==> src/rtl/mod_audio_adc.sv <==
// mod_audio_adc: I2S / left-justified receiver for the WM8731 ADC path, oversampled in the i_clk domain
// Ports: i_clk/i_rst system clock and async active-high reset;
//        i_aud_bclk/i_aud_adclrck/i_aud_adcdat raw codec serial inputs (asynchronous);
//        i_enable capture enable; o_left/o_right/o_valid/i_ready single-entry stereo output register;
//        o_overrun sticky frame-lost flag, i_clear_overrun clears it.
module mod_audio_adc #(
   parameter int SAMPLE_WIDTH = 16,
   parameter bit I2S_DELAY    = 1
) (
   input  logic                    i_clk,
   input  logic                    i_rst,
   input  logic                    i_aud_bclk,
   input  logic                    i_aud_adclrck,
   input  logic                    i_aud_adcdat,
   input  logic                    i_enable,
   output logic [SAMPLE_WIDTH-1:0] o_left,
   output logic [SAMPLE_WIDTH-1:0] o_right,
   output logic                    o_valid,
   input  logic                    i_ready,
   output logic                    o_overrun,
   input  logic                    i_clear_overrun
);
   localparam int CW = $clog2(SAMPLE_WIDTH + 1);
   typedef enum logic [1:0] {ALIGN, SKIP, SHIFT, HOLD} state_t;
   state_t state, state_n;
   logic [1:0] bclk_s, lr_s, dat_s;
   logic bclk_h, lr_h, bclk_rise, lr_edge, lr_fall;
   logic [SAMPLE_WIDTH-1:0] shreg, left_hold, right_word, fin_word;
   logic [CW-1:0] bit_cnt;
   logic chan, emit_pend, fin, start, shift_en;
   always_ff @(posedge i_clk or posedge i_rst)
      if (i_rst) begin
         bclk_s <= '0;
         lr_s   <= '0;
         dat_s  <= '0;
         bclk_h <= 1'b0;
         lr_h   <= 1'b0;
      end else begin
         bclk_s <= {bclk_s[0], i_aud_bclk};
         lr_s   <= {lr_s[0], i_aud_adclrck};
         dat_s  <= {dat_s[0], i_aud_adcdat};
         bclk_h <= bclk_s[1];
         lr_h   <= lr_s[1];
      end
   assign bclk_rise = bclk_s[1] & ~bclk_h;
   assign lr_edge   = lr_s[1] ^ lr_h;
   assign lr_fall   = lr_edge & ~lr_s[1];
   always_ff @(posedge i_clk or posedge i_rst)
      if (i_rst) state <= ALIGN;
      else       state <= state_n;
   // An LRCK edge always wins over a coincident BCLK rise: the old word is finalized and the
   // rise is then treated as the first bit slot of the new word (delay slot, or MSB when no delay).
   always_comb begin
      state_n  = state;
      fin      = 1'b0;
      start    = 1'b0;
      shift_en = 1'b0;
      fin_word = shreg << (CW'(SAMPLE_WIDTH) - bit_cnt);
      if (!i_enable) state_n = ALIGN;
      else if (state == ALIGN ? lr_fall : lr_edge) begin
         fin      = state inside {SKIP, SHIFT};
         start    = 1'b1;
         state_n  = (I2S_DELAY && !bclk_rise) ? SKIP : SHIFT;
         shift_en = !I2S_DELAY && bclk_rise;
      end else if (bclk_rise) begin
         if (state == SKIP) state_n = SHIFT;
         else if (state == SHIFT) begin
            shift_en = 1'b1;
            if (bit_cnt == CW'(SAMPLE_WIDTH - 1)) begin
               fin      = 1'b1;
               fin_word = {shreg[SAMPLE_WIDTH-2:0], dat_s[1]};
               state_n  = HOLD;
            end
         end
      end
   end
   always_ff @(posedge i_clk or posedge i_rst)
      if (i_rst) begin
         shreg      <= '0;
         bit_cnt    <= '0;
         chan       <= 1'b0;
         left_hold  <= '0;
         right_word <= '0;
         emit_pend  <= 1'b0;
      end else begin
         if (start) begin
            chan    <= lr_s[1];
            shreg   <= shift_en ? SAMPLE_WIDTH'(dat_s[1]) : '0;
            bit_cnt <= shift_en ? CW'(1) : '0;
         end else if (shift_en) begin
            shreg   <= {shreg[SAMPLE_WIDTH-2:0], dat_s[1]};
            bit_cnt <= bit_cnt + 1'b1;
         end
         if (fin && !chan) left_hold <= fin_word;
         if (fin && chan) right_word <= fin_word;
         emit_pend <= fin & chan;
      end
   // A new frame always lands in the output register; if the previous one was still unconsumed it is lost.
   always_ff @(posedge i_clk or posedge i_rst)
      if (i_rst) begin
         o_left    <= '0;
         o_right   <= '0;
         o_valid   <= 1'b0;
         o_overrun <= 1'b0;
      end else begin
         if (emit_pend) begin
            o_left  <= left_hold;
            o_right <= right_word;
            o_valid <= 1'b1;
         end else if (o_valid && i_ready) o_valid <= 1'b0;
         if (emit_pend && o_valid && !i_ready) o_overrun <= 1'b1;
         else if (i_clear_overrun) o_overrun <= 1'b0;
      end
endmodule

==> config.mk <==
export PLATFORM = ihp-sg13g2
export DESIGN_NAME = mod_audio_adc
export DESIGN_NICKNAME = d
export VERILOG_FILES = /design/src/rtl/mod_audio_adc.sv
export SDC_FILE = /design/constraint.sdc
export NUM_CORES = 1
export LEC_CHECK = 0
export ABC_AREA = 0
export BUFFER_PORTS_ARGS = -buffer_cell sg13g2_buf_2
export CAP_MARGIN = 5
export CORE_MARGIN = 22
export CORE_UTILIZATION = 50
export DETAILED_ROUTE_END_ITERATION = 8
export GPL_ROUTABILITY_DRIVEN = 0
export PLACE_DENSITY = 0.79
export SETUP_SLACK_MARGIN = 0.4
export SLEW_MARGIN = 20
export SYNTH_ARGS = -nofsm -noshare
export SYNTH_HDL_FRONTEND = slang
export SYNTH_SLANG_ARGS = --single-unit
==> constraint.sdc <==
create_clock -name i_clk -period 6.2 [get_ports i_clk]
set_input_delay 0.93 -clock i_clk [delete_from_list [all_inputs] [get_ports i_clk]]
set_output_delay 0.93 -clock i_clk [all_outputs]
set_load 0.005 [all_outputs]
==> impl_metrics.json, run 1 <==
{
  "rr_endpoint": "right_word[14]",
  "grt_pass1_vias": 3132,
  "io_pins": 42,
  "core_area_um2": 16900,
  "fin_cells": 462,
  "rr_worst_depth": 8,
  "cts.sinks": 99,
  "fillerInstances": 843,
  "clk_pin_slew_worst_paths_ns": 0.04,
  "viasPerCell": 6.392,
  "antenna_found_initial": 0,
  "wl_metal2_um": 6782,
  "clockBufferDepth": 2,
  "start_kind": "input port",
  "power_density_nw_per_um2": 140.0,
  "drive_gt1_share_pct": 13.64,
  "ff2ff_setup_slack_ns": 4.25,
  "tightest_slew_ns": 0.3796,
  "synth.distinct_cells": 34,
  "rows": 34,
  "drt_wl_total_um": 12760,
  "worstSetupPathType": "in2reg",
  "cpMaxStageDelayCell": "or4_1",
  "clock_latency_ns": 0.34,
  "ys_ff_latch": 99,
  "drc": 0,
  "detailed_place_hpwl_um": 9733,
  "cts_tree": "built",
  "min_from": "lr_s[0]",
  "grt_pass1_wl_um": 20020,
  "holdPathStages": 0,
  "grt-ovfl-total": 0,
  "period_minus_slack_ns": 2.045,
  "root_buffer": "buf_4",
  "wl_per_cell_um": 27.61,
  "seqCellArea_um2": 4850,
  "syn_avg_cell_area_um2": 22.58,
  "postCtsResizedCells": 0,
  "antenna_cells": 0,
  "cp.required_ns": 6.42,
  "finish.net_count": 459,
  "start_util_pct": 51.30,
  "post-cts-setup-buffers": 0,
  "max_stage_delay_ns": 0.24,
  "multi_input_area_um2": 3273,
  "syn-cell-area_um2": 8671,
  "final_util_pct": 55.13,
  "rsz0062_at_grt": "no",
  "drt_iter0_drc": 119,
  "cp_common_cell": "buf_1",
  "violations": "fanout limit",
  "dr_wl_metal4_um": 372,
  "wl_metal3_um": 5602,
  "period_share_pct": 32.98,
  "htreeDepth": 4,
  "status": "complete, but fails checks",
  "areaGrowthSynthToFinish_pct": 7.470,
  "tns_ns": 0,
  "hold_buffers": 0,
  "power_leakage_uw": 0.5317,
  "drv_fanout": 1,
  "grt_max_degree": 17,
  "final_cell_mix": "dfrbpq_1 (99), mux2_1 (73), nand2_1 (41), buf_2 (41), buf_1 (40)",
  "drt_first_pass_iters": 4,
  "die_y_um": 175.7,
  "clock_skew_ns": 0.004758,
  "fmax_mhz": 489.0,
  "hold_viol_final": 0,
  "seq_area_frac_synth_pct": 55.93,
  "whs_endpoint": "lr_s[1]",
  "die_x_um": 175.7,
  "setup_viol": 0,
  "slew_headroom_pct": 84.86,
  "drv_slew": 0,
  "portBuffers": 41,
  "syn_inst": 384,
  "synth_fp_nets": 392,
  "final_antenna_net_count": 0,
  "rr_startpoint": "bit_cnt[1]",
  "post-place-cells": 432,
  "grt_usage_pct": 5.679,
  "worstPathArrival_ns": 2.26,
  "worstSetupEndpointType": "flip-flop",
  "path_cells": "buf_2 > nand3b_1 > or4_1 > o21ai_1 > nand2_1 > buf_1 > buf_1 > mux2_1",
  "n_tap_cell": 0,
  "yosysWarnings": 1,
  "die_area_um2": 30870,
  "vias": 2953,
  "setup_ws_ns": 4.155,
  "drv_cap": 0,
  "vdd_drop_max_v": 0.0008858,
  "cts_inserted_buffers": 17,
  "hp-class": "reg2reg",
  "crit_fanout": 7,
  "final_common_cell": "dfrbpq_1",
  "post-place-ws_ns": 3.800
}
## Yosys cell counts
cell type | number | area, µm²
a21o_1 | 10 | 127.0
nand2b_1 | 6 | 54.43
nand3b_1 | 5 | 63.50
a21oi_1 | 20 | 181.4
buf_2 | 4 | 36.29
nor4_1 | 3 | 32.66
inv_1 | 13 | 70.76
mux4_1 | 13 | 495.3
xor2_1 | 3 | 43.55
o21ai_1 | 13 | 117.9
or3_1 | 1 | 12.70
nor2b_2 | 1 | 12.70
nor2_1 | 15 | 108.9
buf_8 | 3 | 70.76
nand2_2 | 1 | 10.89
buf_1 | 18 | 130.6
nor3_2 | 1 | 16.33
nor3_1 | 1 | 9.072
a221oi_1 | 2 | 29.03
mux2_1 | 73 | 1325
nand3_1 | 4 | 36.29
or4_1 | 1 | 14.52
and2_1 | 2 | 18.14
and3_1 | 1 | 12.70
or2_1 | 1 | 9.072
or3_2 | 2 | 29.03
dfrbpq_1 | 99 | 4850
a22oi_1 | 5 | 54.24
xnor2_1 | 5 | 72.58
nand2_1 | 41 | 297.6
buf_4 | 4 | 58.06
nor2b_1 | 5 | 45.36
nand4_1 | 4 | 43.55
buf_16 | 4 | 181.4
## routing by layer
layer	GRT usage (%)	up-vias	part of all wire, %
Metal1	-	1573	-
Metal2	14.14	1331	53
Metal3	8.983	49	44
Metal4	0.2068	0	2.9
Metal5	0	-	0
## sequential cells by signal, indices dropped and copies added, names as in the netlist
register and flops:
left_hold 16, o_left 16, o_right 16, right_word 16, shreg 16, bit_cnt 5, bclk_s 2, dat_s 2
lr_s 2, state 2, bclk_h 1, chan 1, emit_pend 1, lr_h 1, o_overrun 1, o_valid 1
## area by class of cell
class	count	area share (%)
clock buffers	17	4.206
inverters	13	0.7593
multi-input cells	239	35.12
repair buffers	81	7.107
flip-flops and latches	99	52.04
clock inverters	13	0.7593
## cells by family (layout without fill, tap and decap cells)
| family | count (synthesis) | count (layout) | share of synthesized area [%] |
|---|---|---|---|
| compound gates | 50 | 50 | 5.878 |
| flops | 99 | 99 | 55.93 |
| xor+xnor | 8 | 8 | 1.339 |
| simple gates | 95 | 95 | 9.542 |
| buf+inv | 46 | 124 | 6.319 |
| mux | 86 | 86 | 20.99 |
## per-stage QoR
stage / cell area (µm²) / hold slack [ns] / power (µW)
6_report: 9319 / 0.1918 / 1305
5_1_grt: 9319 / 0.1935 / 1341
4_1_cts: 9319 / 0.1952 / 1314
3_5_place_dp: 8856 / 0.1845 / 955.4
3_3_place_gp: 8856 / 0.1848 / 953.7
2_1_floorplan: 8671 / 0.1836 / 947.7
## how the worst max path moves through the flow
stage | startpoint | endpoint
2_1_floorplan | i_rst | bclk_h
3_3_place_gp | i_enable | right_word[6]
3_5_place_dp | i_enable | right_word[2]
4_1_cts | i_enable | right_word[7]
5_1_grt | i_enable | right_word[5]
6_report | i_enable | right_word[2]
## report_power, final
group	internal, µW	total [µW]	switching [µW]
combinational	31.6	62.4	30.7
clock	201	359	158
sequential	877	883	6.26
total	1110	1300	195
## critical path, delay by kind of cell
kind	cells	cell delay, ns
compound gates	1	0.14
buf+inv	3	0.47
mux	1	0.17
simple gates	3	0.56
Note: power is estimated with default switching activity, not from simulation.
==> run 2, diff against run 1 <==
Clock period 6.2 ns to 2.1 ns, I/O delays scaled along.
==> run 2 against run 1 <==
Effect of this change:
- the run still ends with fanout limit unresolved
- global-route usage grew 0.20 points
- critical path depth is 1 lower
- clock skew rose by 0.010 ns
- worst hold slack got worse by 0.14 ns
- sequential share of layout area decreased by 0.32 points
- clock power grew to 3.0 times the previous value
- first-iteration DRC count is 61% higher
- die area is the same
- non-clock buffer count up 6
==> impl_metrics.json, run 2 (same netlist as run 1, synthesis figures left out) <==
{
  "grt_pass1_vias": 3242,
  "clock_latency_ns": 0.34,
  "drv_slew": 0,
  "start_kind": "flip-flop",
  "grt_max_degree": 17,
  "final_cell_mix": "dfrbpq_1 (99), mux2_1 (73), buf_2 (48), nand2_1 (41), buf_1 (39)",
  "viasPerCell": 6.466,
  "rsz0062_at_grt": "no",
  "vdd_drop_max_v": 0.003369,
  "wl_per_cell_um": 27.68,
  "clock_skew_ns": 0.01496,
  "worstPathArrival_ns": 1.76,
  "tns_ns": 0,
  "period_minus_slack_ns": 1.533,
  "slew_headroom_pct": 87.50,
  "core_area_um2": 16900,
  "multi_input_area_um2": 3273,
  "pwr-share-comb_pct": 4.9,
  "drt_wl_total_um": 12950,
  "drc": 0,
  "path_cells": "buf_1 > buf_1 > buf_2 > mux4_1 > mux2_1 > a21o_1 > mux2_1",
  "rows": 34,
  "cts.sinks": 99,
  "die_area_um2": 30870,
  "htreeDepth": 4,
  "detailed_place_hpwl_um": 9895,
  "finish.net_count": 465,
  "period_share_pct": 73.00,
  "start_util_pct": 51.30,
  "netSwitchingFraction_pct": 15.03,
  "root_buffer": "buf_4",
  "io_pins": 42,
  "hp-class": "in2reg",
  "hold_ws_ns": 0.05636,
  "vias": 3026,
  "hold_viol_final": 0,
  "final_common_cell": "dfrbpq_1",
  "p_total_uw": 3859,
  "crit_fanout": 8,
  "antenna_cells": 0,
  "clkPwrFrac_pct": 27.5,
  "drv_fanout": 1,
  "worstSetupPathType": "reg2reg",
  "net-switching-power_uw": 580.1,
  "fmax_mhz": 652.3,
  "status": "complete, but fails checks",
  "power_leakage_uw": 0.5235,
  "portBuffers": 41,
  "drive_gt1_share_pct": 15.17,
  "clockBufferDepth": 2,
  "intPower_uw": 3278,
  "seqPwrFrac_pct": 67.6,
  "hold_buffers": 0,
  "tightest_slew_ns": 0.3135,
  "grt_pass1_wl_um": 20820,
  "final_antenna_net_count": 0,
  "antenna_found_initial": 0,
  "areaGrowthSynthToFinish_pct": 8.140,
  "die_x_um": 175.7,
  "cpMaxStageDelayCell": "dfrbpq_1",
  "drt_first_pass_iters": 4,
  "cts_tree": "built",
  "fillerInstances": 875,
  "cp.required_ns": 2.32,
  "worstSetupEndpointType": "flip-flop",
  "drv_cap": 0,
  "n_tap_cell": 0,
  "seqCellArea_um2": 4850,
  "clk_pin_slew_worst_paths_ns": 0.04,
  "die_y_um": 175.7,
  "drt_iter0_drc": 191,
  "setup_viol": 0,
  "violations": "fanout limit",
  "cts_inserted_buffers": 17,
  "max_stage_delay_ns": 0.23,
  "power_density_nw_per_um2": 411.5,
  "grt-ovfl-total": 0,
  "grt_usage_pct": 5.875
}
run 2: cell types whose count changed in the layout (fill, tap and decap cells not counted), sizes merged:
cell  previous run  this run
buf             98       104
run 2: area by class of cell:
class | count | share of cell area, %
timing repair buffer | 87 | 7.663
clock inverter | 13 | 0.7546
multi-input combinational | 239 | 34.91
clock buffer | 17 | 4.180
sequential | 99 | 51.72
inverter | 13 | 0.7740
run 2: final timing paths:
kind,cells past startpoint,from,end,slack (ns)
max,7,bit_cnt[0],left_hold[11],0.57
min reg2reg,0,lr_s[0],lr_s[1],0.19
min in group asynchronous,2,i_rst,o_right[12],0.22
max reg2reg,7,bit_cnt[0],left_hold[11],0.57
min,1,i_aud_adclrck,lr_s[0],0.06
max in group asynchronous,5,i_rst,o_right[0],1.23
run 2: per-stage QoR:
stage	setup WS, ns	instances	instance area [µm²]	util [%]
floorplan	0.7117	384	8673	-
global placement	0.5417	435	8887	52.58
detailed placement	0.5026	435	8887	52.58
CTS	0.5076	465	9350	55.31
global route	0.4571	468	9377	55.47
finish	0.5670	468	9377	55.47
run 2: layer usage:
metal | global-route usage (%) | wire length [µm] | share of wire (%)
Metal5 | 0 | 0 | 0
Metal4 | 0.2068 | 359 | 2.8
Metal3 | 9.039 | 5483 | 42
Metal2 | 14.97 | 7111 | 55
run 2: power groups by stage:
stage	logic, µW	clock network [µW]	registers, µW
after floorplan	159	0	2630
after global placement	184	0	2630
after detailed placement	188	0	2640
after CTS	189	1090	2610
after global routing	204	1160	2610
final	189	1060	2610
run 2: worst max-delay path: cells and delay by family, from the launching register on:
kind | cells | cell delay, ns
muxes | 3 | 0.43
AOI/OAI and AO/OA | 1 | 0.15
DFF | 1 | 0.23
buffers and inverters | 3 | 0.59
run 2: what timing repair did:
item | in CTS | in global routing
resized for setup | 0 | 3
endpoints found under the setup margin | 0 | 12
setup buffers | 0 | 3
==> run 3, diff against run 2 <==
Settings changed: PLACE_DENSITY 0.79 to 0.82.
Clock period 2.1 ns to 1.35 ns, I/O delays scaled along.
==> run 3 against run 2 <==
Effect of this change:
- the flow still finishes with violations (fanout limit)
- worst hold slack better by 0.032 ns
- sequential power up 56%
- largest cell class unchanged
- via count up 11%
- fmax up 19%
==> impl_metrics.json, run 3 (same netlist as run 1, synthesis figures left out) <==
{
  "cp.required_ns": 1.56,
  "worstSetupPathType": "reg2reg",
  "vdd_drop_max_v": 0.01025,
  "grt-ovfl-total": 0,
  "portBuffers": 41,
  "clockBufferDepth": 2,
  "drt_first_pass_iters": 4,
  "cts.sinks": 99,
  "crit_family": "simple AND/OR/NAND/NOR gates",
  "setup_ws_ns": 0.05654,
  "clock_skew_ns": 0.007959,
  "viasPerCell": 6.373,
  "post-place-ws_ns": -0.008999,
  "core_area_um2": 16900,
  "grt_pass1_wl_um": 22290,
  "clk_pin_slew_worst_paths_ns": 0.04,
  "hp-class": "in2reg",
  "detailed_place_hpwl_um": 9886,
  "p_total_uw": 6093,
  "placed_area_um2": 9105,
  "wl_per_cell_um": 27.60,
  "die_area_um2": 30870,
  "drc": 0,
  "final_cell_mix": "dfrbpq_1 (94), mux2_1 (72), buf_2 (69), buf_1 (53)",
  "drt_iter0_drc": 137,
  "slew_headroom_pct": 91.20,
  "final_antenna_net_count": 0,
  "start_kind": "flip-flop",
  "drt_wl_total_um": 14520,
  "crit_fanout": 5,
  "period_share_pct": 95.81,
  "grt_max_degree": 17,
  "path_cells": "nand3b_1 > or4_1 > o21ai_1 > nor2b_2 > buf_2 > mux2_1",
  "cts_inserted_buffers": 17,
  "htreeDepth": 4,
  "drv_slew": 0,
  "final_common_cell": "dfrbpq_1",
  "drive_gt1_share_pct": 32.89,
  "rsz0062_at_grt": "yes",
  "die_x_um": 175.7,
  "violations": "fanout limit",
  "status": "complete, but fails checks",
  "worstPathArrival_ns": 1.50,
  "max_stage_delay_ns": 0.24,
  "root_buffer": "buf_4",
  "hold_viol_final": 0,
  "start_util_pct": 51.30,
  "n_tap_cell": 0,
  "multi_input_area_um2": 3502,
  "die_y_um": 175.7,
  "fillerInstances": 788,
  "areaGrowthSynthToFinish_pct": 20.30,
  "finalInstanceArea_um2": 10430,
  "seqCellArea_um2": 4859,
  "drv_cap": 0,
  "setup_viol": 0,
  "cpMaxStageDelayCell": "or4_1",
  "finish.net_count": 523,
  "rows": 34,
  "clock_latency_ns": 0.33,
  "power_leakage_uw": 0.4863,
  "tightest_slew_ns": 0.2205,
  "grt_pass1_vias": 3378,
  "power_density_nw_per_um2": 584.2,
  "cts_tree": "built",
  "antenna_cells": 0,
  "vias": 3352,
  "io_pins": 42,
  "fmax_mhz": 773.1,
  "period_minus_slack_ns": 1.293,
  "antenna_found_initial": 0,
  "worstSetupEndpointType": "flip-flop",
  "drv_fanout": 1,
  "cp.buffers_inverters": 1,
  "grt_usage_pct": 6.324
}
[run 3: cell types whose count changed in the layout (fill, tap and decap cells not counted), sizes merged]
cell,change
buf,+55
dlygate4sd3,+3
[run 3: final cells by class]
type,count,share of cell area (%)
Sequential cell,99,46.58
Multi-Input combinational cell,239,33.57
Timing Repair Buffer,145,14.63
Clock buffer,17,3.757
Inverter,13,0.7827
Clock inverter,13,0.6784
[run 3: stage by stage]
stage	hold slack [ns]	instances	TNS, ns	util [%]
6_report	0.08870	526	0	61.71
5_1_grt	0.07606	526	-0.1183	61.71
4_1_cts	0.07359	516	0	60.10
3_5_place_dp	0.1862	456	-0.01033	53.86
3_3_place_gp	0.1857	456	0	53.86
2_1_floorplan	0.1836	384	0	-
[run 3: final timing paths]
check | from | endpoint | slack (ns) | cells after the start
max | bclk_h | left_hold[11] | 0.06 | 6
min | i_clear_overrun | o_overrun | 0.09 | 3
max reg2reg | bclk_h | left_hold[11] | 0.06 | 6
min reg2reg | lr_s[0] | lr_s[1] | 0.20 | 0
max in group asynchronous | i_rst | lr_s[0] | 0.78 | 4
min in group asynchronous | i_rst | o_right[6] | 0.12 | 2
[run 3: power by group]
part           switching [µW]  internal, µW  total (µW)
registers                27.2          4030        4060
logic                     175           211         387
clock network             726           922        1650
total                     929          5160        6090
[run 3: per-layer routing]
layer / global-route usage, % / up-vias / wire length [µm]
Metal3: 9.241 / 125 / 5836
Metal1: - / 1717 / -
Metal5: 0 / - / 0
Metal2: 16.75 / 1510 / 7803
Metal4: 0.2216 / 0 / 878
[run 3: what timing repair did]
item,in CTS,in global routing
setup buffers,27,10
endpoints found under the setup margin,56,57
endpoints found under the hold margin,3,0
hold buffers,3,0
gates resized for setup,68,40
pin swaps,26,27
[run 3: worst reg2reg max path: stages (launching register included)]
cell and delay [ns]:
dfrbpq_1 0.18, nand3b_1 0.14, or4_1 0.24, o21ai_1 0.13, nor2b_2 0.20, buf_2 0.13, mux2_1 0.16
